This design was run with a modified .lib file in place of the original IHP SG13G2 PDK's. Gate delays, capacitances and power were changed (see the excerpt below), so these are not the results of the original IHP SG13G2. The PDK's .lef, .gds and wire RC files are unchanged.

`config.mk`:
```
export PLATFORM = ihp-sg13g2
export DESIGN_NAME = cpu6_bus_ctrl
export DESIGN_NICKNAME = d
export VERILOG_FILES = /design/src/rtl/cpu6_bus_pkg.sv /design/src/rtl/cpu6_page_table.sv /design/src/rtl/cpu6_bus_ctrl.sv
export SDC_FILE = /design/constraint.sdc
export NUM_CORES = 1
export LEC_CHECK = 0
export BUFFER_PORTS_ARGS = -buffer_cell sg13g2_buf_2
export CAP_MARGIN = 20
export CORE_MARGIN = 20
export CORE_UTILIZATION = 40
export CTS_CLUSTER_DIAMETER = 50
export DETAILED_ROUTE_END_ITERATION = 10
export LIB_FILES = /design/modified/sg13g2_stdcell_typ_1p20V_25C.lib
export SYNTH_ARGS = -nofsm -noshare
export SYNTH_HDL_FRONTEND = slang
export SYNTH_SLANG_ARGS = --single-unit
```
`constraint.sdc`:
```
create_clock -name clock -period 1.59 [get_ports clock]
set_input_delay 0.318 -clock clock [delete_from_list [all_inputs] [get_ports clock]]
set_output_delay 0.318 -clock clock [all_outputs]
set_load 0.02 [all_outputs]
```
`src/rtl/cpu6_bus_pkg.sv`:
```
// CPU6 bus controller shared types and constants.
// Used by cpu6_bus_ctrl and cpu6_page_table; CPU6_MMU_EN selects the page-table build.
package cpu6_bus_pkg;

    typedef enum logic [2:0] {IDLE, ACCESS, WAIT, IOWAIT, DONE} state_t;
    typedef enum logic [1:0] {ROM, RAM, IO, PT} region_t;

    localparam logic [15:0] PT_BASE      = 16'hF100;
    localparam logic [15:0] PT_LAST      = 16'hF11F;
    localparam logic [7:0]  ERR_CLR_ADDR = 8'hFF;   // offset from IO_BASE
    localparam logic [7:0]  TIMEOUT_DATA = 8'hFF;

    // Region decode, priority ROM > I/O > page table > RAM. ROM runs up to 16'hFFFF inclusive.
    function automatic region_t decode(input logic [15:0] la, input logic [15:0] rom_base,
                                       input logic [15:0] io_base, input logic mmu_en);
        logic [16:0] io_last;
        io_last = {1'b0, io_base} + 17'h000FF;
        if (la >= rom_base)
            return ROM;
        if ({1'b0, la} >= {1'b0, io_base} && {1'b0, la} <= io_last)
            return IO;
        if (mmu_en && la >= PT_BASE && la <= PT_LAST)
            return PT;
        return RAM;
    endfunction

endpackage

```
`src/rtl/cpu6_page_table.sv`:
```
// 32 x 7 logical-to-physical page table for the CPU6 MMU (CPU6_MMU_EN builds only).
// Async clear, synchronous write, two combinational read ports: one for translation,
// one for CPU reads of the table itself.
import cpu6_bus_pkg::*;

module cpu6_page_table (
    input  logic       clock,
    input  logic       reset,
    input  logic       wr_en_i,
    input  logic [4:0] wr_idx_i,
    input  logic [6:0] wr_data_i,
    input  logic [4:0] map_idx_i,
    output logic [6:0] map_o,
    input  logic [4:0] ent_idx_i,
    output logic [6:0] ent_o
);

    logic [31:0][6:0] pt_q;

    // Table storage: cleared by reset, one entry written per CPU write.
    always_ff @(posedge clock or posedge reset) begin
        if (reset)
            pt_q <= '0;
        else if (wr_en_i)
            pt_q[wr_idx_i] <= wr_data_i;
    end

    assign map_o = pt_q[map_idx_i];
    assign ent_o = pt_q[ent_idx_i];

endmodule

```
`src/rtl/cpu6_bus_ctrl.sv`:
```
// CPU6 bus controller: region decode, per-region wait states, I/O ack/timeout handshake.
// Define CPU6_MMU_EN to add the 32-entry page table (writable at 16'hF100..16'hF11F) that
// translates RAM accesses to 18-bit physical addresses.
import cpu6_bus_pkg::*;

module cpu6_bus_ctrl #(
    parameter int unsigned ROM_WAIT   = 0,
    parameter int unsigned RAM_WAIT   = 1,
    parameter int unsigned IO_TIMEOUT = 15,
    parameter logic [15:0] ROM_BASE   = 16'hFC00,
    parameter logic [15:0] IO_BASE    = 16'hF000
) (
    input  logic        clock,
    input  logic        reset,
    input  logic [15:0] cpu_addr,
    input  logic [7:0]  cpu_wdata,
    input  logic        cpu_we,
    input  logic        cpu_re,
    output logic [7:0]  cpu_rdata,
    output logic        cpu_busy,
    output logic        cpu_done,
    output logic        bus_error,
    output logic [17:0] mem_addr,
    output logic [7:0]  mem_wdata,
    input  logic [7:0]  mem_rdata,
    output logic        rom_cs,
    output logic        ram_cs,
    output logic        mem_we,
    output logic        mem_oe,
    output logic        io_cs,
    input  logic        io_ack
);

`ifdef CPU6_MMU_EN
    localparam logic MMU_ON = 1'b1;
`else
    localparam logic MMU_ON = 1'b0;
`endif

    localparam logic [15:0] ERR_CLR = IO_BASE + {8'h00, ERR_CLR_ADDR};

    state_t      state_q, state_d;
    region_t     region_q, req_region;
    logic        we_q;
    logic [7:0]  wdata_q, rdata_q, cnt_q, cnt_d, wait_load;
    logic [17:0] mem_addr_q, phys_addr;
    logic        err_q, busy_q, busy_d, done_q, done_d;
    logic        rom_cs_q, rom_cs_d, ram_cs_q, ram_cs_d, io_cs_q, io_cs_d;
    logic        mem_we_q, mem_we_d, mem_oe_q, mem_oe_d;
    logic [6:0]  pt_frame, pt_entry;
    logic        req, cnt_zero;

    assign req      = cpu_we | cpu_re;
    assign cnt_zero = (cnt_q == 8'd0);

`ifdef CPU6_MMU_EN
    logic pt_we;
    assign pt_we = (state_q == WAIT) && cnt_zero && (region_q == PT) && we_q;
    // Page-table entry index is the low address bits, which PT accesses carry untranslated.
    cpu6_page_table u_pt (
        .clock     (clock),
        .reset     (reset),
        .wr_en_i   (pt_we),
        .wr_idx_i  (mem_addr_q[4:0]),
        .wr_data_i (wdata_q[6:0]),
        .map_idx_i (cpu_addr[15:11]),
        .map_o     (pt_frame),
        .ent_idx_i (mem_addr_q[4:0]),
        .ent_o     (pt_entry)
    );
`else
    assign pt_frame = '0;
    assign pt_entry = '0;
`endif

    // Decode the incoming request and form its physical address; only RAM is translated.
    always_comb begin
        req_region = decode(cpu_addr, ROM_BASE, IO_BASE, MMU_ON);
        phys_addr  = {2'b00, cpu_addr};
        if (MMU_ON && req_region == RAM)
            phys_addr = {pt_frame, cpu_addr[10:0]};
    end

    // Wait-counter preload per region; I/O counts IO_TIMEOUT cycles including the last one.
    always_comb begin
        case (region_q)
            ROM:     wait_load = 8'(ROM_WAIT);
            RAM:     wait_load = 8'(RAM_WAIT);
            IO:      wait_load = 8'(IO_TIMEOUT - 1);
            default: wait_load = 8'd0;
        endcase
    end

    // State register.
    always_ff @(posedge clock or posedge reset) begin
        if (reset) state_q <= IDLE;
        else       state_q <= state_d;
    end

    // Next-state and wait-counter logic.
    always_comb begin
        state_d = state_q;
        cnt_d   = cnt_q;
        case (state_q)
            IDLE:   if (req) state_d = ACCESS;
            ACCESS: begin
                cnt_d   = wait_load;
                state_d = (region_q == IO) ? IOWAIT : WAIT;
            end
            WAIT: begin
                if (cnt_zero) state_d = DONE;
                else          cnt_d   = cnt_q - 8'd1;
            end
            IOWAIT: begin
                if (io_ack || cnt_zero) state_d = DONE;
                else                    cnt_d   = cnt_q - 8'd1;
            end
            DONE:    state_d = IDLE;
            default: state_d = IDLE;
        endcase
    end

    // Output decode from the next state so every strobe comes straight off a flop.
    always_comb begin
        logic strobe;
        strobe   = (state_d == WAIT) || (state_d == IOWAIT);
        rom_cs_d = (state_d == WAIT) && (region_q == ROM);
        ram_cs_d = (state_d == WAIT) && (region_q == RAM);
        io_cs_d  = (state_d == IOWAIT);
        mem_we_d = strobe && (region_q != PT) && we_q;
        mem_oe_d = strobe && (region_q != PT) && !we_q;
        busy_d   = (state_d == ACCESS) || strobe;
        done_d   = (state_d == DONE);
    end

    // Output registers; reset drops every select and strobe immediately.
    always_ff @(posedge clock or posedge reset) begin
        if (reset) begin
            {rom_cs_q, ram_cs_q, io_cs_q, mem_we_q, mem_oe_q, busy_q, done_q} <= '0;
        end else begin
            rom_cs_q <= rom_cs_d;
            ram_cs_q <= ram_cs_d;
            io_cs_q  <= io_cs_d;
            mem_we_q <= mem_we_d;
            mem_oe_q <= mem_oe_d;
            busy_q   <= busy_d;
            done_q   <= done_d;
        end
    end

    // Request latch, read-data capture and the sticky timeout flag.
    always_ff @(posedge clock or posedge reset) begin
        if (reset) begin
            region_q   <= RAM;
            we_q       <= 1'b0;
            wdata_q    <= '0;
            mem_addr_q <= '0;
            rdata_q    <= '0;
            cnt_q      <= '0;
            err_q      <= 1'b0;
        end else begin
            cnt_q <= cnt_d;
            if (state_q == IDLE && req) begin
                region_q   <= req_region;
                we_q       <= cpu_we;
                wdata_q    <= cpu_wdata;
                mem_addr_q <= phys_addr;
                if (cpu_we && cpu_addr == ERR_CLR)
                    err_q <= 1'b0;
            end
            if (state_q == WAIT && cnt_zero && !we_q)
                rdata_q <= (region_q == PT) ? {1'b0, pt_entry} : mem_rdata;
            if (state_q == IOWAIT) begin
                if (io_ack) begin
                    if (!we_q) rdata_q <= mem_rdata;
                end else if (cnt_zero) begin
                    err_q <= 1'b1;
                    if (!we_q) rdata_q <= TIMEOUT_DATA;
                end
            end
        end
    end

    assign cpu_rdata = rdata_q;
    assign cpu_busy  = busy_q;
    assign cpu_done  = done_q;
    assign bus_error = err_q;
    assign mem_addr  = mem_addr_q;
    assign mem_wdata = wdata_q;
    assign rom_cs    = rom_cs_q;
    assign ram_cs    = ram_cs_q;
    assign io_cs     = io_cs_q;
    assign mem_we    = mem_we_q;
    assign mem_oe    = mem_oe_q;

endmodule
```
`ihp-sg13g2_excerpts/config.mk`:
```
# Excerpt of ihp-sg13g2/config.mk
# The design's config.mk overrides what is set with ?=.
export DONT_USE_CELLS += \
sg13g2_lgcp_1 \
sg13g2_sighold \
sg13g2_slgcp_1 \
sg13g2_dfrbp_2
export CORE_MARGIN ?= 17.5
export PLACE_DENSITY ?= 0.65
export MIN_ROUTING_LAYER    ?= Metal2
export MAX_ROUTING_LAYER    ?= Metal5
```
`ihp-sg13g2_excerpts/tech.lef`:
```
# Excerpt of ihp-sg13g2/lef/sg13g2_tech.lef
LAYER Metal1
  TYPE ROUTING ;
  DIRECTION HORIZONTAL ;
  PITCH 0.42 ;
  WIDTH 0.16 ;
END Metal1
LAYER Metal2
  TYPE ROUTING ;
  DIRECTION VERTICAL ;
  PITCH 0.48 ;
  WIDTH 0.20 ;
END Metal2
LAYER Metal3
  TYPE ROUTING ;
  DIRECTION HORIZONTAL ;
  PITCH 0.42 ;
  WIDTH 0.20 ;
END Metal3
LAYER Metal4
  TYPE ROUTING ;
  DIRECTION VERTICAL ;
  PITCH 0.48 ;
  WIDTH 0.20 ;
END Metal4
LAYER Metal5
  TYPE ROUTING ;
  DIRECTION HORIZONTAL ;
  PITCH 0.42 ;
  WIDTH 0.20 ;
END Metal5
# Excerpt of ihp-sg13g2/lef/sg13g2_stdcell.lef
SITE CoreSite
  CLASS CORE ;
  SIZE 0.48 BY 3.78 ;
END CoreSite
```
`ihp-sg13g2_excerpts/setRC.tcl`:
```
# Excerpt of ihp-sg13g2/setRC.tcl
# kohm/um and pF/um, for estimates until the routed wires are extracted.
set_layer_rc -layer Metal2 -resistance 2.53519E-03 -capacitance 1.69121E-04
set_layer_rc -layer Metal3 -resistance 1.54329E-03 -capacitance 1.82832E-04
set_layer_rc -layer Metal4 -resistance 6.31424E-04 -capacitance 1.66454E-04
set_layer_rc -layer Metal5 -resistance 6.84051E-04 -capacitance 8.57431E-05
set_wire_rc -signal -resistance 2.07259E-03 -capacitance 1.73072E-04
set_wire_rc -clock -resistance 2.48603E-03 -capacitance 1.44812E-04
```
`ihp-sg13g2_excerpts/modified/cells.lib`:
```
/* modified .lib: these are not the original PDK's values */
/* An excerpt, not the whole library; the values are the modified ones that the flow read. It holds,
   for a selection of cell families, the type with the most total area after synthesis (run 1). It
   also covers part of the worst setup path after synthesis (run 1). Some of that path's arcs have
   their delay table, with only the index points near the path's slews and loads. Of an arc's
   conditions, only those that set its delay on the path are kept. Further tables are examples, with
   their first few index points only. Other cells, attributes and tables are omitted. */
/* /design/modified/sg13g2_stdcell_typ_1p20V_25C.lib (modified) */
library (sg13g2_stdcell_typ_1p20V_25C) {
  delay_model : table_lookup;
  capacitive_load_unit (1,pf);
  leakage_power_unit : "1pW";
  time_unit : "1ns";
  voltage_unit : "1V";
  nom_voltage : 1.2;
  power_lut_template (POWER_7x7ds1) {
    variable_1 : input_transition_time;
    variable_2 : total_output_net_capacitance;
  }
  lu_table_template (TIMING_DELAY_7x7ds1) {
    variable_1 : input_net_transition;
    variable_2 : total_output_net_capacitance;
  }
  power_lut_template (passive_POWER_7x1ds1) {
    variable_1 : input_transition_time;
  }
  cell (sg13g2_a221oi_1) {
    area : 14.5152;
    cell_leakage_power : 77.3494;
    pin (Y) {
      direction : "output";
      function : "!((A1*A2)+(B1*B2)+C1)";
      timing () {
        related_pin : "A1";
        timing_sense : negative_unate;
        timing_type : combinational;
        cell_rise (TIMING_DELAY_7x7ds1) {
          index_1 ("0.0186, 0.0966");
          index_2 ("0.001, 0.0234, 0.039");
          values ( \
            "0.0800925, 0.230513, 0.333691", \
            "0.101353, 0.25335, 0.356785" \
          );
        }
      }
      internal_power () {
        related_pin : "C1";
        rise_power (POWER_7x7ds1) {
          index_1 ("0.0186, 0.0966, 0.174");
          index_2 ("0.001, 0.0234");
          values ( \
            "0.00216262, 0.00234394", \
            "0.00207947, 0.00220526", \
            "0.00215758, 0.00220813" \
          );
        }
      }
    }
    pin (A1) {
      direction : "input";
      capacitance : 0.00364886;
    }
    pin (A2) {
      direction : "input";
      capacitance : 0.00369304;
    }
    pin (B1) {
      direction : "input";
      capacitance : 0.00359717;
    }
    pin (B2) {
      direction : "input";
      capacitance : 0.00371533;
    }
    pin (C1) {
      direction : "input";
      capacitance : 0.00351276;
    }
  }
  cell (sg13g2_and3_1) {
    area : 12.7008;
    cell_leakage_power : 105.597;
    pin (X) {
      direction : "output";
      function : "(A*B*C)";
      timing () {
        related_pin : "A";
        timing_sense : positive_unate;
        timing_type : combinational;
        cell_rise (TIMING_DELAY_7x7ds1) {
          index_1 ("0.0186, 0.0966, 0.174");
          index_2 ("0.001, 0.0234");
          values ( \
            "0.0890014, 0.163853", \
            "0.120483, 0.19584", \
            "0.143401, 0.220277" \
          );
        }
      }
    }
    pin (A) {
      direction : "input";
      capacitance : 0.00261179;
    }
    pin (B) {
      direction : "input";
      capacitance : 0.00258984;
    }
    pin (C) {
      direction : "input";
      capacitance : 0.00259815;
    }
  }
  cell (sg13g2_buf_2) {
    area : 9.072;
    pin (X) {
      direction : "output";
      function : "A";
      timing () {
        related_pin : "A";
        timing_sense : positive_unate;
        timing_type : combinational;
        cell_rise (TIMING_DELAY_7x7ds1) {
          index_1 ("0.0186, 0.0966");
          index_2 ("0.001, 0.0468, 0.078");
          values ( \
            "0.068964, 0.155228, 0.209059", \
            "0.115015, 0.202609, 0.256381" \
          );
        }
      }
    }
    pin (A) {
      direction : "input";
      capacitance : 0.00298596;
    }
  }
  cell (sg13g2_buf_4) {
    area : 14.5152;
    cell_leakage_power : 165.303;
    pin (X) {
      direction : "output";
      function : "A";
    }
    pin (A) {
      direction : "input";
      capacitance : 0.00422045;
    }
  }
  cell (sg13g2_dfrbpq_1) {
    area : 48.9888;
    cell_leakage_power : 408.413;
    pin (Q) {
      direction : "output";
      function : "IQ";
      timing () {
        related_pin : "CLK";
        timing_sense : non_unate;
        timing_type : rising_edge;
        cell_rise (TIMING_DELAY_7x7ds1) {
          index_1 ("0.0186, 0.0966");
          index_2 ("0.001, 0.0234, 0.039");
          values ( \
            "0.12505, 0.177245, 0.211898", \
            "0.155106, 0.207762, 0.242507" \
          );
        }
      }
    }
    pin (CLK) {
      direction : "input";
      capacitance : 0.00296356;
      internal_power () {
        rise_power (passive_POWER_7x1ds1) {
          index_1 ("0.0186, 0.0966, 0.174");
          values ( \
            "0.00817463, 0.00788877, 0.00790831" \
          );
        }
      }
    }
    pin (D) {
      direction : "input";
      capacitance : 0.00151899;
    }
    pin (RESET_B) {
      direction : "input";
      capacitance : 0.00544273;
    }
    ff (IQ,IQN) {
      clear : "RESET_B'";
      clocked_on : "CLK";
      next_state : "D";
    }
  }
  cell (sg13g2_inv_1) {
    area : 5.4432;
    cell_leakage_power : 37.1719;
    pin (Y) {
      direction : "output";
      function : "!(A)";
      timing () {
        related_pin : "A";
        timing_sense : negative_unate;
        timing_type : combinational;
        cell_rise (TIMING_DELAY_7x7ds1) {
          index_1 ("0.0186, 0.0966, 0.174");
          index_2 ("0.001, 0.0234");
          values ( \
            "0.0193308, 0.0798031", \
            "0.0374434, 0.119736", \
            "0.0464917, 0.151368" \
          );
        }
      }
    }
    pin (A) {
      direction : "input";
      capacitance : 0.00289612;
    }
  }
  cell (sg13g2_mux2_1) {
    area : 18.144;
    cell_leakage_power : 219.242;
    pin (X) {
      direction : "output";
      function : "(!S*A0)+(S*A1)";
      timing () {
        related_pin : "S";
        timing_sense : negative_unate;
        timing_type : combinational;
        when : "(A0 * !A1)";
        cell_fall (TIMING_DELAY_7x7ds1) {
          index_1 ("0.0186, 0.0966, 0.174");
          index_2 ("0.001, 0.0234, 0.039");
          values ( \
            "0.198208, 0.292698, 0.34436", \
            "0.245949, 0.340336, 0.392172", \
            "0.27637, 0.370589, 0.422638" \
          );
        }
      }
      internal_power () {
        related_pin : "S";
        rise_power (POWER_7x7ds1) {
          index_1 ("0.0186, 0.0966");
          index_2 ("0.001, 0.0234, 0.039");
          values ( \
            "0.00744295, 0.00775504, 0.00777759", \
            "0.00736805, 0.00766432, 0.00771221" \
          );
        }
      }
    }
    pin (A0) {
      direction : "input";
      capacitance : 0.00272494;
    }
    pin (A1) {
      direction : "input";
      capacitance : 0.00282692;
    }
    pin (S) {
      direction : "input";
      capacitance : 0.0049493;
    }
  }
  cell (sg13g2_nand2b_2) {
    area : 14.5152;
    pin (Y) {
      direction : "output";
      function : "!(!A_N*B)";
      timing () {
        related_pin : "A_N";
        timing_sense : positive_unate;
        timing_type : combinational;
        cell_rise (TIMING_DELAY_7x7ds1) {
          index_1 ("0.0186, 0.0966");
          index_2 ("0.001, 0.0468");
          values ( \
            "0.0930235, 0.186635", \
            "0.14702, 0.241493" \
          );
        }
      }
    }
    pin (A_N) {
      direction : "input";
      capacitance : 0.0020897;
    }
    pin (B) {
      direction : "input";
      capacitance : 0.00533488;
    }
  }
  cell (sg13g2_nand3_1) {
    area : 9.072;
    cell_leakage_power : 45.3361;
    pin (Y) {
      direction : "output";
      function : "!(A*B*C)";
    }
    pin (A) {
      direction : "input";
      capacitance : 0.00273578;
    }
    pin (B) {
      direction : "input";
      capacitance : 0.00285902;
    }
    pin (C) {
      direction : "input";
      capacitance : 0.00283021;
    }
  }
  cell (sg13g2_nor2_1) {
    area : 7.2576;
    cell_leakage_power : 71.3142;
    pin (Y) {
      direction : "output";
      function : "!(A+B)";
      timing () {
        related_pin : "A";
        timing_sense : negative_unate;
        timing_type : combinational;
        cell_rise (TIMING_DELAY_7x7ds1) {
          index_1 ("0.0186, 0.0966");
          index_2 ("0.001, 0.0234, 0.039");
          values ( \
            "0.0343973, 0.141792, 0.215411", \
            "0.0538007, 0.167313, 0.241179" \
          );
        }
      }
    }
    pin (A) {
      direction : "input";
      capacitance : 0.0026758;
    }
    pin (B) {
      direction : "input";
      capacitance : 0.00256877;
    }
  }
  cell (sg13g2_o21ai_1) {
    area : 9.072;
    cell_leakage_power : 87.3816;
    pin (Y) {
      direction : "output";
      function : "!((A1+A2)*B1)";
      timing () {
        related_pin : "A1";
        timing_sense : negative_unate;
        timing_type : combinational;
        cell_rise (TIMING_DELAY_7x7ds1) {
          index_1 ("0.0186, 0.0966");
          index_2 ("0.001, 0.0234, 0.039");
          values ( \
            "0.0541416, 0.181138, 0.268097", \
            "0.0772321, 0.207386, 0.294574" \
          );
        }
      }
    }
    pin (A1) {
      direction : "input";
      capacitance : 0.00323669;
    }
    pin (A2) {
      direction : "input";
      capacitance : 0.00320698;
    }
    pin (B1) {
      direction : "input";
      capacitance : 0.00308124;
    }
  }
  cell (sg13g2_or3_1) {
    area : 12.7008;
    cell_leakage_power : 73.1538;
    pin (X) {
      direction : "output";
      function : "(A+B+C)";
      timing () {
        related_pin : "A";
        timing_sense : positive_unate;
        timing_type : combinational;
        cell_rise (TIMING_DELAY_7x7ds1) {
          index_1 ("0.0186, 0.0966");
          index_2 ("0.001, 0.0234");
          values ( \
            "0.0742399, 0.152027", \
            "0.121258, 0.199499" \
          );
        }
      }
    }
    pin (A) {
      direction : "input";
      capacitance : 0.00347627;
    }
    pin (B) {
      direction : "input";
      capacitance : 0.00338702;
    }
    pin (C) {
      direction : "input";
      capacitance : 0.00322013;
    }
  }
  cell (sg13g2_tielo) {
    area : 7.2576;
    cell_leakage_power : 27.1886;
    pin (L_LO) {
      direction : "output";
      function : "0";
    }
  }
}
```
Results with the modified .lib:
=== After elaboration in Yosys (flattened, before gate mapping) ===
Index checks and enable logic that the tools add are counted.

* Register bits after elaboration: 54
* Bits of input ports: 37
* Output and inout bits: 42
* Logic and storage cells: 81

* $add $sub $neg: 1
* $lt $le $gt $ge: 3
* Eq/ne operators: 14
* Mux-type cells: 28
* Bitwise gates (word level): 1
* Reduce and logical (&&, ||, !) cells: 19

{| class="wikitable"
|+ Operator list
! cell !! count
|-
| $mux W8 || 9
|-
| $ge A16 B16 Y1 const B || 2
|-
| $pmux W8 S3 || 1
|-
| $eq A16 B16 Y1 const B || 1
|-
| $le A16 B16 Y1 const B || 1
|-
| $eq A3 B2 Y1 const B || 4
|-
| $pmux W3 S4 || 1
|-
| $logic_and A1 B1 Y1 || 10
|-
| $mux W1 || 9
|-
| $mux W3 || 3
|-
| $logic_not A8 Y1 || 1
|-
| $mux W2 || 4
|-
| $pmux W4 S2 || 1
|-
| $sub A8 B1 Y8 const B || 1
|-
| $eq A3 B1 Y1 const B || 2
|-
| $ne A2 B2 Y1 const B || 3
|-
| $eq A2 B2 Y1 const B || 2
|-
| $eq A3 B3 Y1 const B || 1
|-
| $logic_not A3 Y1 || 1
|-
| $logic_or A1 B1 Y1 || 3
|-
| $reduce_and A3 Y1 || 1
|-
| $reduce_bool A3 Y1 || 1
|-
| $eq A2 B1 Y1 const B || 1
|-
| $logic_not A2 Y1 || 1
|-
| other kinds (2) || 2
|}

=== Longest topological paths before layout ===
Gate-level depths: netlist (run 1).

* Depth after elaboration: 8
* Gate-level depth with buffers: 6
* Mapped depth without buffers: 5

=== Least setup slack after synthesis (run 1) ===
Ideal clock, no wire load.

* Path kind: input to register
* From: input cpu_we
* To: register mem_addr_q[0] (netlist: mem_addr[0])
* Setup time: 0.102 ns
* Arrival: 0.913 ns
* Data required time: 1.488 ns
* Slack: 0.575 ns
* Stages: 4
* Buffers on the path: 1
* Cell sequence: nor2_1 nand2b_2 buf_2 mux2_1

* Word-level cells in the longest chain between the ends: 2

{| class="wikitable"
|+ Ends and longest elaborated chain
! element !! RTL line !! text
|-
| start: declaration || cpu6_bus_ctrl.sv:17 || <nowiki>input logic cpu_we,</nowiki>
|-
| $or A1 B1 Y1 || cpu6_bus_ctrl.sv:53 || <nowiki>assign req = cpu_we | cpu_re;</nowiki>
|-
| $logic_and A1 B1 Y1 || cpu6_bus_ctrl.sv:163 || <nowiki>if (state_q == IDLE && req) begin</nowiki>
|-
| end signal: assignment || cpu6_bus_ctrl.sv:167 || <nowiki>mem_addr_q <= phys_addr;</nowiki>
|-
| end: declaration || cpu6_bus_ctrl.sv:46 || <nowiki>logic [17:0] mem_addr_q, phys_addr;</nowiki>
|}

Every way passes these cells.
A chain may end at the register's enable or synchronous reset.

=== Cells and area after synthesis (run 1), for the excerpt's cell types ===
{| class="wikitable"
|+ Cells by type
! cell !! count !! area (um^2)
|-
| dfrbpq_1 || 53 || 2596.4
|-
| mux2_1 || 26 || 471.7
|-
| a221oi_1 || 10 || 145.2
|-
| inv_1 || 20 || 108.9
|-
| or3_1 || 8 || 101.6
|-
| o21ai_1 || 11 || 99.8
|-
| nand3_1 || 10 || 90.7
|-
| nor2_1 || 11 || 79.8
|-
| buf_4 || 5 || 72.6
|-
| and3_1 || 4 || 50.8
|-
| buf_2 || 2 || 18.1
|-
| nand2b_2 || 1 || 14.5
|-
| tielo || 1 || 7.3
|-
| types not in the excerpt (21) || 67 || 778.3
|-
| all cells || 229 || 4635.7
|}

=== Slew, load and delay along the worst setup path after synthesis (run 1) ===
Ideal clock, no wire load.

* Path kind: input to register
* Arrival at the input port: 0.3180 ns

{| class="wikitable"
|+ Arc by arc
! cell !! arc !! transitions !! slew at the input (ns) !! fanout !! load (pF) !! cell delay (ns) !! output arrival (ns)
|-
| nor2_1 || A to Y || fall to rise || 0.0000 || 2 || 0.0048 || 0.0475 || 0.3655
|-
| nand2b_2 || A_N to Y || rise to rise || 0.0455 || 3 || 0.0118 || 0.1339 || 0.4994
|-
| buf_2 || A to X || rise to rise || 0.0583 || 10 || 0.0376 || 0.1619 || 0.6613
|-
| mux2_1 || S to X || rise to fall || 0.1067 || 1 || 0.0015 || 0.2521 || 0.9134
|}

* Arrival: 0.9134 ns
* Data required time: 1.4884 ns
* Slack: 0.5749 ns

Results with the modified .lib:
==> impl_metrics.tcl, run 1 <==
set metrics [dict create \
    drive_gt1_frac 0.317 \
    dieHeight_um 148 \
    synthFlopType "dfrbpq_1" \
    crit_path_top_delay_cell "nand2b_1" \
    fin_area_mm2 0.00552 \
    cts_sinks 53 \
    drt-vias-per-instance 5.90 \
    n_tap_cell 0 \
    cts_tree "done" \
    dpl.hpwl_um 7300 \
    skew_ns 0.00837 \
    path_clk_slew_ns 0.07 \
    avgRoutedWirePerCell_um 27.3 \
    synth.yosys.seq_area_share 0.560 \
    cts-htree-levels 3 \
    core-area_mm2 0.0109 \
    worst_pin_slew_ns 0.265 \
    drv_slew 0 \
    finalCriticalPeriod_ns 1.23 \
    dr.pass1.iters 4 \
    critPathCaptureType "register" \
    setup_tns_ns 0 \
    netlist_area_mm2 0.00464 \
    synth_top_cell_by_area "dfrbpq_1" \
    cellPowerDensity_mw_per_mm2 317 \
    cp.required_ns 1.80 \
    cts-resized-gates 0 \
    dr_total_vias 1954 \
    startpoint_type "register" \
    clock-root-buffer "buf_4" \
    crit_family "simple AND/OR/NAND/NOR gates" \
    syn_avg_cell_area_um2 20.2 \
    yosys-top-cells-count "dfrbpq_1 (53), mux2_1 (26), inv_1 (20)" \
    drv_fanout 0 \
    placedInstanceArea_mm2 0.00536 \
    worstHoldStart "cnt_q[7]$_DFFE_PP0P_" \
    routed_wl_um 9040 \
    slew_headroom 0.894 \
    period_share 0.772 \
    routabilityCongestion 0.554 \
    grt_max_degree 9 \
    vdd_drop_max_mv 2.72 \
    crit_type "register to register" \
    cts-hold-fix-buffers 0 \
    leakagePower_nw 186 \
    synthDistinctLibCells 34 \
    yosys_warnings 1 \
    rsz0062_at_grt "no" \
    max_cap_viol_count 0 \
    yosys_register_bits 53 \
    holdCritPathClass "register to register" \
    ant_nets 0 \
    crit_chain "nand2b_1 > a221oi_1 > nor2_2 > inv_4 > buf_1 > and3_1" \
    start_util 0.424 \
    initialDrtViolationCount 97 \
    synth.area.top_cells "dfrbpq_1 (56%), mux2_1 (10%), a221oi_1 (3.1%), a21oi_1 (2.5%), inv_1 (2.3%)" \
    fmaxAchievable_mhz 815 \
    dieArea_mm2 0.0218 \
    yosys.area.top_type_share 0.560 \
    placementRows 27 \
    cts_buffers 9 \
    finalHoldViolCount 0 \
    slowest_delay_ns 0.25 \
    cts_buffer_depth 2 \
    grt_pass1_wl_um 13700 \
    synthCells 229 \
    remaining_drc_errors 0 \
    final_nets 367 \
    path_buf_inv 2 \
    antenna_found_initial 0 \
    io_pins 79 \
    r2r_start "cpu_done$_DFF_PP0_" \
    diodes 0 \
    fp.dieW_um 148 \
    setup_viol 0 \
    synthMostInstantiatedCell "dfrbpq_1" \
    grt_pass1_vias 2121 \
    status "finished, final reports clean" \
    cts_setup_buffers 0 \
    setup.worst_path.start "cpu_done$_DFF_PP0_" \
    grt_overflow 0 \
    rrSetupSlack_ns 0.36 \
    port_buffers 76 \
    grtUsageTotal 0.0569 \
    area_growth_pct 19.1 \
    arrival_ns 1.44 \
    path_max_fanout 6 \
    clk_latency_ns 0.31 \
]
[final timing paths]
kind / to / cells past startpoint
setup reg to reg: mem_oe$_DFF_PP0_ / 6
setup / recovery: mem_oe$_DFF_PP0_ / 6
max in group asynchronous: mem_addr[6]$_DFFE_PP0P_ / 4
hold reg to reg: cnt_q[7]$_DFFE_PP0P_ / 2
hold / removal: cnt_q[7]$_DFFE_PP0P_ / 2
min in group asynchronous: cnt_q[5]$_DFFE_PP0P_ / 2
[state kept, by name, summed over array words and instances, names as in the netlist]
name and flops:
rom_cs 1, state_q 2, cpu_rdata 8, mem_addr 16
mem_wdata 8, ram_cs 1, cpu_done 1, cnt_q 8
io_cs 1, we_q 1, cpu_busy 1, bus_error 1
mem_oe 1, region_q 2, mem_we 1
[layout by cell type, fill, tap and decap left out, types with 5 or more instances in the layout]
master,count
o21ai_1,11
or3_1,8
buf_4,10
buf_1,19
buf_2,82
a221oi_1,10
mux2_1,26
a21oi_1,13
nand3_1,10
a21o_1,5
inv_1,20
dfrbpq_1,53
nand2_1,6
nor2_1,11
[per-layer routing]
| layer | wire length, µm | GRT usage | vias to the layer above |
|---|---|---|---|
| Metal1 | - | - | 1061 |
| Metal2 | 4660 | 0.135 | 875 |
| Metal3 | 4300 | 0.0968 | 18 |
| Metal4 | 76 | 0 | 0 |
| Metal5 | 0 | 0 | - |
[where the power goes]
group          switching [mW]  internal (mW)
Clock                   0.287          0.139
Combinational          0.0344         0.0192
Sequential                  0           1.27
Total                   0.322           1.43
[layout make-up]
type                            instances  area (µm²)
Clock buffer                           12         158
Multi-Input combinational cell        142        1710
Sequential cell                        53        2600
Timing Repair Buffer                  101         916
Inverter                               21         120
Fill cell                             627        5410
Tie cell                                2        14.5
[worst min-delay path, delay by kind of cell (launching register included)]
family / cells / cell delay, ns
compound gates: 1 / 0.03
flops: 1 / 0.15
buf+inv: 1 / 0.03
[per-stage QoR]
stage                     cells  setup slack [ns]  power (mW)  hold slack [ns]  utilization
after floorplan             230             0.207        1.31            0.205            -
after global placement      319             0.325        1.35            0.219        0.491
after detailed placement    319             0.280        1.35            0.224        0.491
after CTS                   331             0.358        1.77            0.210        0.505
after global routing        331             0.256        1.82            0.211        0.505
final                       331             0.363        1.75            0.234        0.505
[logic make-up after synthesis]
family,Yosys count,synth area share
muxes,26,0.102
AOI/OAI and AO/OA,41,0.0967
DFF,53,0.560
buffers and inverters,33,0.0685
other,1,0.00157
and+or+nand+nor,75,0.171
(Power assumes the default switching activity.)
==> run 2: changes to the inputs <==
Clock period 1.59 ns to 1.2 ns, I/O delays scaled along.
Results with the modified .lib:
==> impl_metrics.tcl, run 2 (synthesized netlist as in run 1, its figures left out) <==
set metrics [dict create \
    status "finished, final reports clean" \
    antenna_found_initial 0 \
    largest_register_ffs 16 \
    final_common_cell "buf_2" \
    vdd_drop_max_mv 5.56 \
    holdWs_ns 0.122 \
    routed_wl_um 9300 \
    final_nets 375 \
    cts_tree "done" \
    crit_type "register to register" \
    startpoint_type "register" \
    diodes 0 \
    initialDrtViolationCount 131 \
    placementRows 27 \
    finalHoldViolCount 0 \
    dr_total_vias 1966 \
    avgRoutedWirePerCell_um 27.4 \
    grt_overflow 0 \
    path_max_fanout 7 \
    grt_pass1_vias 2104 \
    routed-wl-metal3_um 4240 \
    grtUsageTotal 0.0586 \
    dieArea_mm2 0.0218 \
    setup_tns_ns 0 \
    grt_pass1_wl_um 14000 \
    arrival_ns 1.32 \
    clk_latency_ns 0.30 \
    grt_max_degree 9 \
    drv_fanout 0 \
    dpl.hpwl_um 7550 \
    drive_gt1_frac 0.342 \
    routabilityCongestion 0.564 \
    cts-hold-fix-buffers 0 \
    cts_buffers 9 \
    period_share 0.934 \
    cellPowerDensity_mw_per_mm2 410 \
    rsz0062_at_grt "no" \
    start_util 0.424 \
    finalCriticalPeriod_ns 1.12 \
    holdCritPathClass "input pin to register" \
    final_cell_mix "buf_2 (89), dfrbpq_1 (53), mux2_1 (26), inv_1 (19), buf_1 (18)" \
    ant_nets 0 \
    setup_viol 0 \
    cts_buffer_depth 2 \
    worst_pin_slew_ns 0.289 \
    drt-vias-per-instance 5.80 \
    metal2_length_um 5010 \
    area_growth_pct 21.4 \
    metal4_length_um 49 \
    dr.pass1.iters 4 \
    skew_ns 0.00348 \
    clock-root-buffer "buf_4" \
    n_tap_cell 0 \
    cp.required_ns 1.40 \
    cts-htree-levels 3 \
    dieHeight_um 148 \
    core-area_mm2 0.0109 \
    drv_slew 0 \
    leakagePower_nw 185 \
    remaining_drc_errors 0 \
    critPathCaptureType "register" \
    cts_sinks 53 \
    path_clk_slew_ns 0.06 \
    fp.dieW_um 148 \
    fmaxAchievable_mhz 892 \
    io_pins 79 \
    port_buffers 76 \
    slew_headroom 0.885 \
    max_cap_viol_count 0 \
]
-- run 2: cell count changes in the layout (fill, tap and decap cells not counted) --
cell     previous run  this run
buf_1              19        18
buf_8               2         4
buf_2              82        89
inv_1              20        19
nand2_1             6         5
inv_2               0         1
nand2_2             1         2
-- run 2: layout make-up --
cell class	count	area, µm²
Clock buffer	12	158
Fill cell	615	5300
Inverter	21	122
Multi-Input combinational cell	142	1720
Sequential cell	53	2600
Tie cell	2	14.5
Timing Repair Buffer	109	1020
-- run 2: path summary, 6_finish.rpt --
kind	start	to	slack, ns	cells after the start
hold / removal	cpu_we	we_q$_DFFE_PP0P_	0.12	3
setup / recovery	cnt_q[2]$_DFFE_PP0P_	cnt_q[4]$_DFFE_PP0P_	0.08	7
setup reg to reg	cnt_q[2]$_DFFE_PP0P_	cnt_q[4]$_DFFE_PP0P_	0.08	7
max in group asynchronous	reset	mem_oe$_DFF_PP0_	0.64	4
min in group asynchronous	reset	cpu_rdata[5]$_DFF_PP0_	0.20	2
hold reg to reg	cnt_q[7]$_DFFE_PP0P_	cnt_q[7]$_DFFE_PP0P_	0.23	2
-- run 2: repair_timing --
| action | CTS | global route |
|---|---|---|
| setup buffers | 0 | 1 |
| setup endpoints to repair | 0 | 6 |
| endpoints found under the hold margin | 0 | 0 |
| gates resized for setup | 0 | 1 |
-- run 2: worst max-delay path, cell delays in order (launching register included) --
cell      delay [ns]
dfrbpq_1        0.18
nor4_2          0.24
buf_1           0.18
a221oi_1        0.08
nor2_2          0.10
inv_4           0.06
buf_1           0.12
o21ai_1         0.07
-- run 2: layer usage --
metal / share of wire / vias up / track usage
Metal1: - / 1079 / -
Metal2: 0.54 / 877 / 0.143
Metal3: 0.46 / 10 / 0.0968
Metal4: 0.0053 / 0 / 0
Metal5: 0 / - / 0
-- run 2: power breakdown --
part           internal [mW]  switching, mW
Clock                  0.184          0.370
Sequential              1.68              0
Combinational         0.0251         0.0465
Total                   1.89          0.417
-- run 2: stage by stage --
step	setup WS (ns)	area (µm²)	cells	power (mW)	util
5_1_grt	0.00794	5630	339	2.40	0.515
3_3_place_gp	0.0960	5460	326	1.78	0.500
3_5_place_dp	0.0368	5460	326	1.78	0.500
6_report	0.0788	5630	339	2.31	0.515
4_1_cts	0.0527	5620	338	2.33	0.514
2_1_floorplan	0.206	4640	230	1.74	-
==> run 3: changes to the inputs <==
--- a/config.mk
+++ b/config.mk
@@ -7,3 +7,2 @@
 export LEC_CHECK = 0
-export BUFFER_PORTS_ARGS = -buffer_cell sg13g2_buf_2
 export CAP_MARGIN = 20
@@ -13,2 +12,4 @@
 export DETAILED_ROUTE_END_ITERATION = 10
+export DONT_BUFFER_PORTS = 1
+export GPL_TIMING_DRIVEN = 0
 export LIB_FILES = /design/modified/sg13g2_stdcell_typ_1p20V_25C.lib
==> constraint.sdc (replaced) <==
create_clock -name clock -period 1.2 [get_ports clock]
set_input_delay 0 -clock clock [delete_from_list [all_inputs] [get_ports clock]]
set_output_delay 0 -clock clock [all_outputs]
set_load 0.02 [all_outputs]
Results with the modified .lib:
==> impl_metrics.tcl, run 3 (synthesized netlist as in run 1, its figures left out) <==
set metrics [dict create \
    diodes 0 \
    finalCriticalPeriod_ns 1.16 \
    routabilityCongestion 0.550 \
    fmaxAchievable_mhz 860 \
    leakagePower_nw 187 \
    rrSetupSlack_ns 0.04 \
    dieHeight_um 148 \
    worst_pin_slew_ns 0.336 \
    cts_tree "done" \
    path_clk_slew_ns 0.06 \
    crit_type "register to register" \
    drive_gt1_frac 0.172 \
    grt_pass1_vias 2162 \
    drt-vias-per-instance 6.84 \
    status "finished, final reports clean" \
    grt_pass1_wl_um 15900 \
    cts_buffers 9 \
    final_nets 345 \
    drv_slew 0 \
    final_common_cell "dfrbpq_1" \
    path_max_fanout 8 \
    cellPowerDensity_mw_per_mm2 407 \
    routed_wl_um 10800 \
    fillers 583 \
    dpl.hpwl_um 7450 \
    remaining_drc_errors 0 \
    slew_headroom 0.866 \
    cts_sinks 53 \
    placementRows 27 \
    largest_register_ffs 16 \
    grt_overflow 0 \
    fin_area_mm2 0.00578 \
    clock-root-buffer "buf_4" \
    max_cap_viol_count 0 \
    port_buffers 0 \
    dr_total_vias 2113 \
    vdd_drop_max_mv 3.13 \
    cts_buffer_depth 2 \
    initialDrtViolationCount 97 \
    setup_viol 0 \
    finalHoldViolCount 0 \
    arrival_ns 1.38 \
    antenna_found_initial 0 \
    grt_max_degree 11 \
    cp.required_ns 1.42 \
    dieArea_mm2 0.0218 \
    critPathCaptureType "register" \
    core-area_mm2 0.0109 \
    fp.dieW_um 148 \
    ant_nets 0 \
    io_pins 79 \
    avgRoutedWirePerCell_um 35.1 \
    clk_latency_ns 0.31 \
    grtUsageTotal 0.0676 \
    drv_fanout 0 \
    final_cell_mix "dfrbpq_1 (48), dlygate4sd3_1 (36), mux2_1 (26), buf_1 (21), inv_1 (20)" \
    placedInstanceArea_mm2 0.00478 \
    period_share 0.969 \
    dr.pass1.iters 4 \
    n_tap_cell 0 \
    finalPower_mw 2.35 \
    start_util 0.424 \
    startpoint_type "register" \
    skew_ns 0.00864 \
    post-route-util 0.529 \
    cts-htree-levels 3 \
    holdCritPathClass "input pin to async pin" \
    area_growth_pct 24.6 \
]
==> run 3: critical path: stages (launching register included) <==
cell and delay [ns]:
dfrbpq_2 0.21, nand2b_1 0.18, buf_4 0.14, buf_8 0.11
nor2_2 0.14, a221oi_1 0.10, or3_1 0.19
==> run 3: layer usage <==
metal	part of all wire	global-route usage	up-vias	wire length [µm]
Metal1	-	-	1021	-
Metal2	0.53	0.173	1014	5800
Metal3	0.43	0.105	78	4620
Metal4	0.039	0.000853	0	425
Metal5	0	0	-	0
==> run 3: area by class of cell <==
cell class / count / area [µm²] / area share
inverter: 21 / 120 / 0.0207
tie: 2 / 14.5 / 0.00251
multi-input combinational: 142 / 1730 / 0.300
timing repair buffer: 68 / 962 / 0.167
buffer: 11 / 183 / 0.0317
sequential: 53 / 2610 / 0.451
clock buffer: 12 / 158 / 0.0273
==> run 3: through the flow <==
stage	instances	setup WS (ns)	hold WS (ns)	TNS [ns]
detailed placement	249	-0.208	0.0986	-4.52
global route	309	-0.0195	0.0237	-0.0728
finish	309	0.0375	0.0388	0
CTS	304	0.00240	0.0269	0
global placement	230	-0.174	0.0969	-8.44
floorplan	230	0.135	0.0909	0
==> run 3: worst paths after layout <==
check / end / from / cells after the start
worst min register to register: cnt_q[7]$_DFFE_PP0P_ / cnt_q[7]$_DFFE_PP0P_ / 2
worst min-delay path: io_cs$_DFF_PP0_ / reset / 2
min in group clock: cpu_rdata[7]$_DFF_PP0_ / io_ack / 4
max in group asynchronous: cpu_rdata[5]$_DFF_PP0_ / reset / 4
worst max-delay path: cpu_rdata[5]$_DFF_PP0_ / cpu_done$_DFF_PP0_ / 6
worst max register to register: cpu_rdata[5]$_DFF_PP0_ / cpu_done$_DFF_PP0_ / 6
==> run 3: repair_timing <==
item / 4_1_cts / 5_1_grt
hold buffers: 36 / 0
gates cloned: 0 / 0
endpoints found under the hold margin: 45 / 0
endpoints found under the setup margin: 35 / 35
setup buffers: 7 / 5
pin swaps: 6 / 13
resized for setup: 12 / 23
==> run 3: power breakdown <==
part / total (mW) / switching [mW] / internal (mW)
logic: 0.0938 / 0.0524 / 0.0413
clock network: 0.575 / 0.391 / 0.184
registers: 1.68 / 0 / 1.68
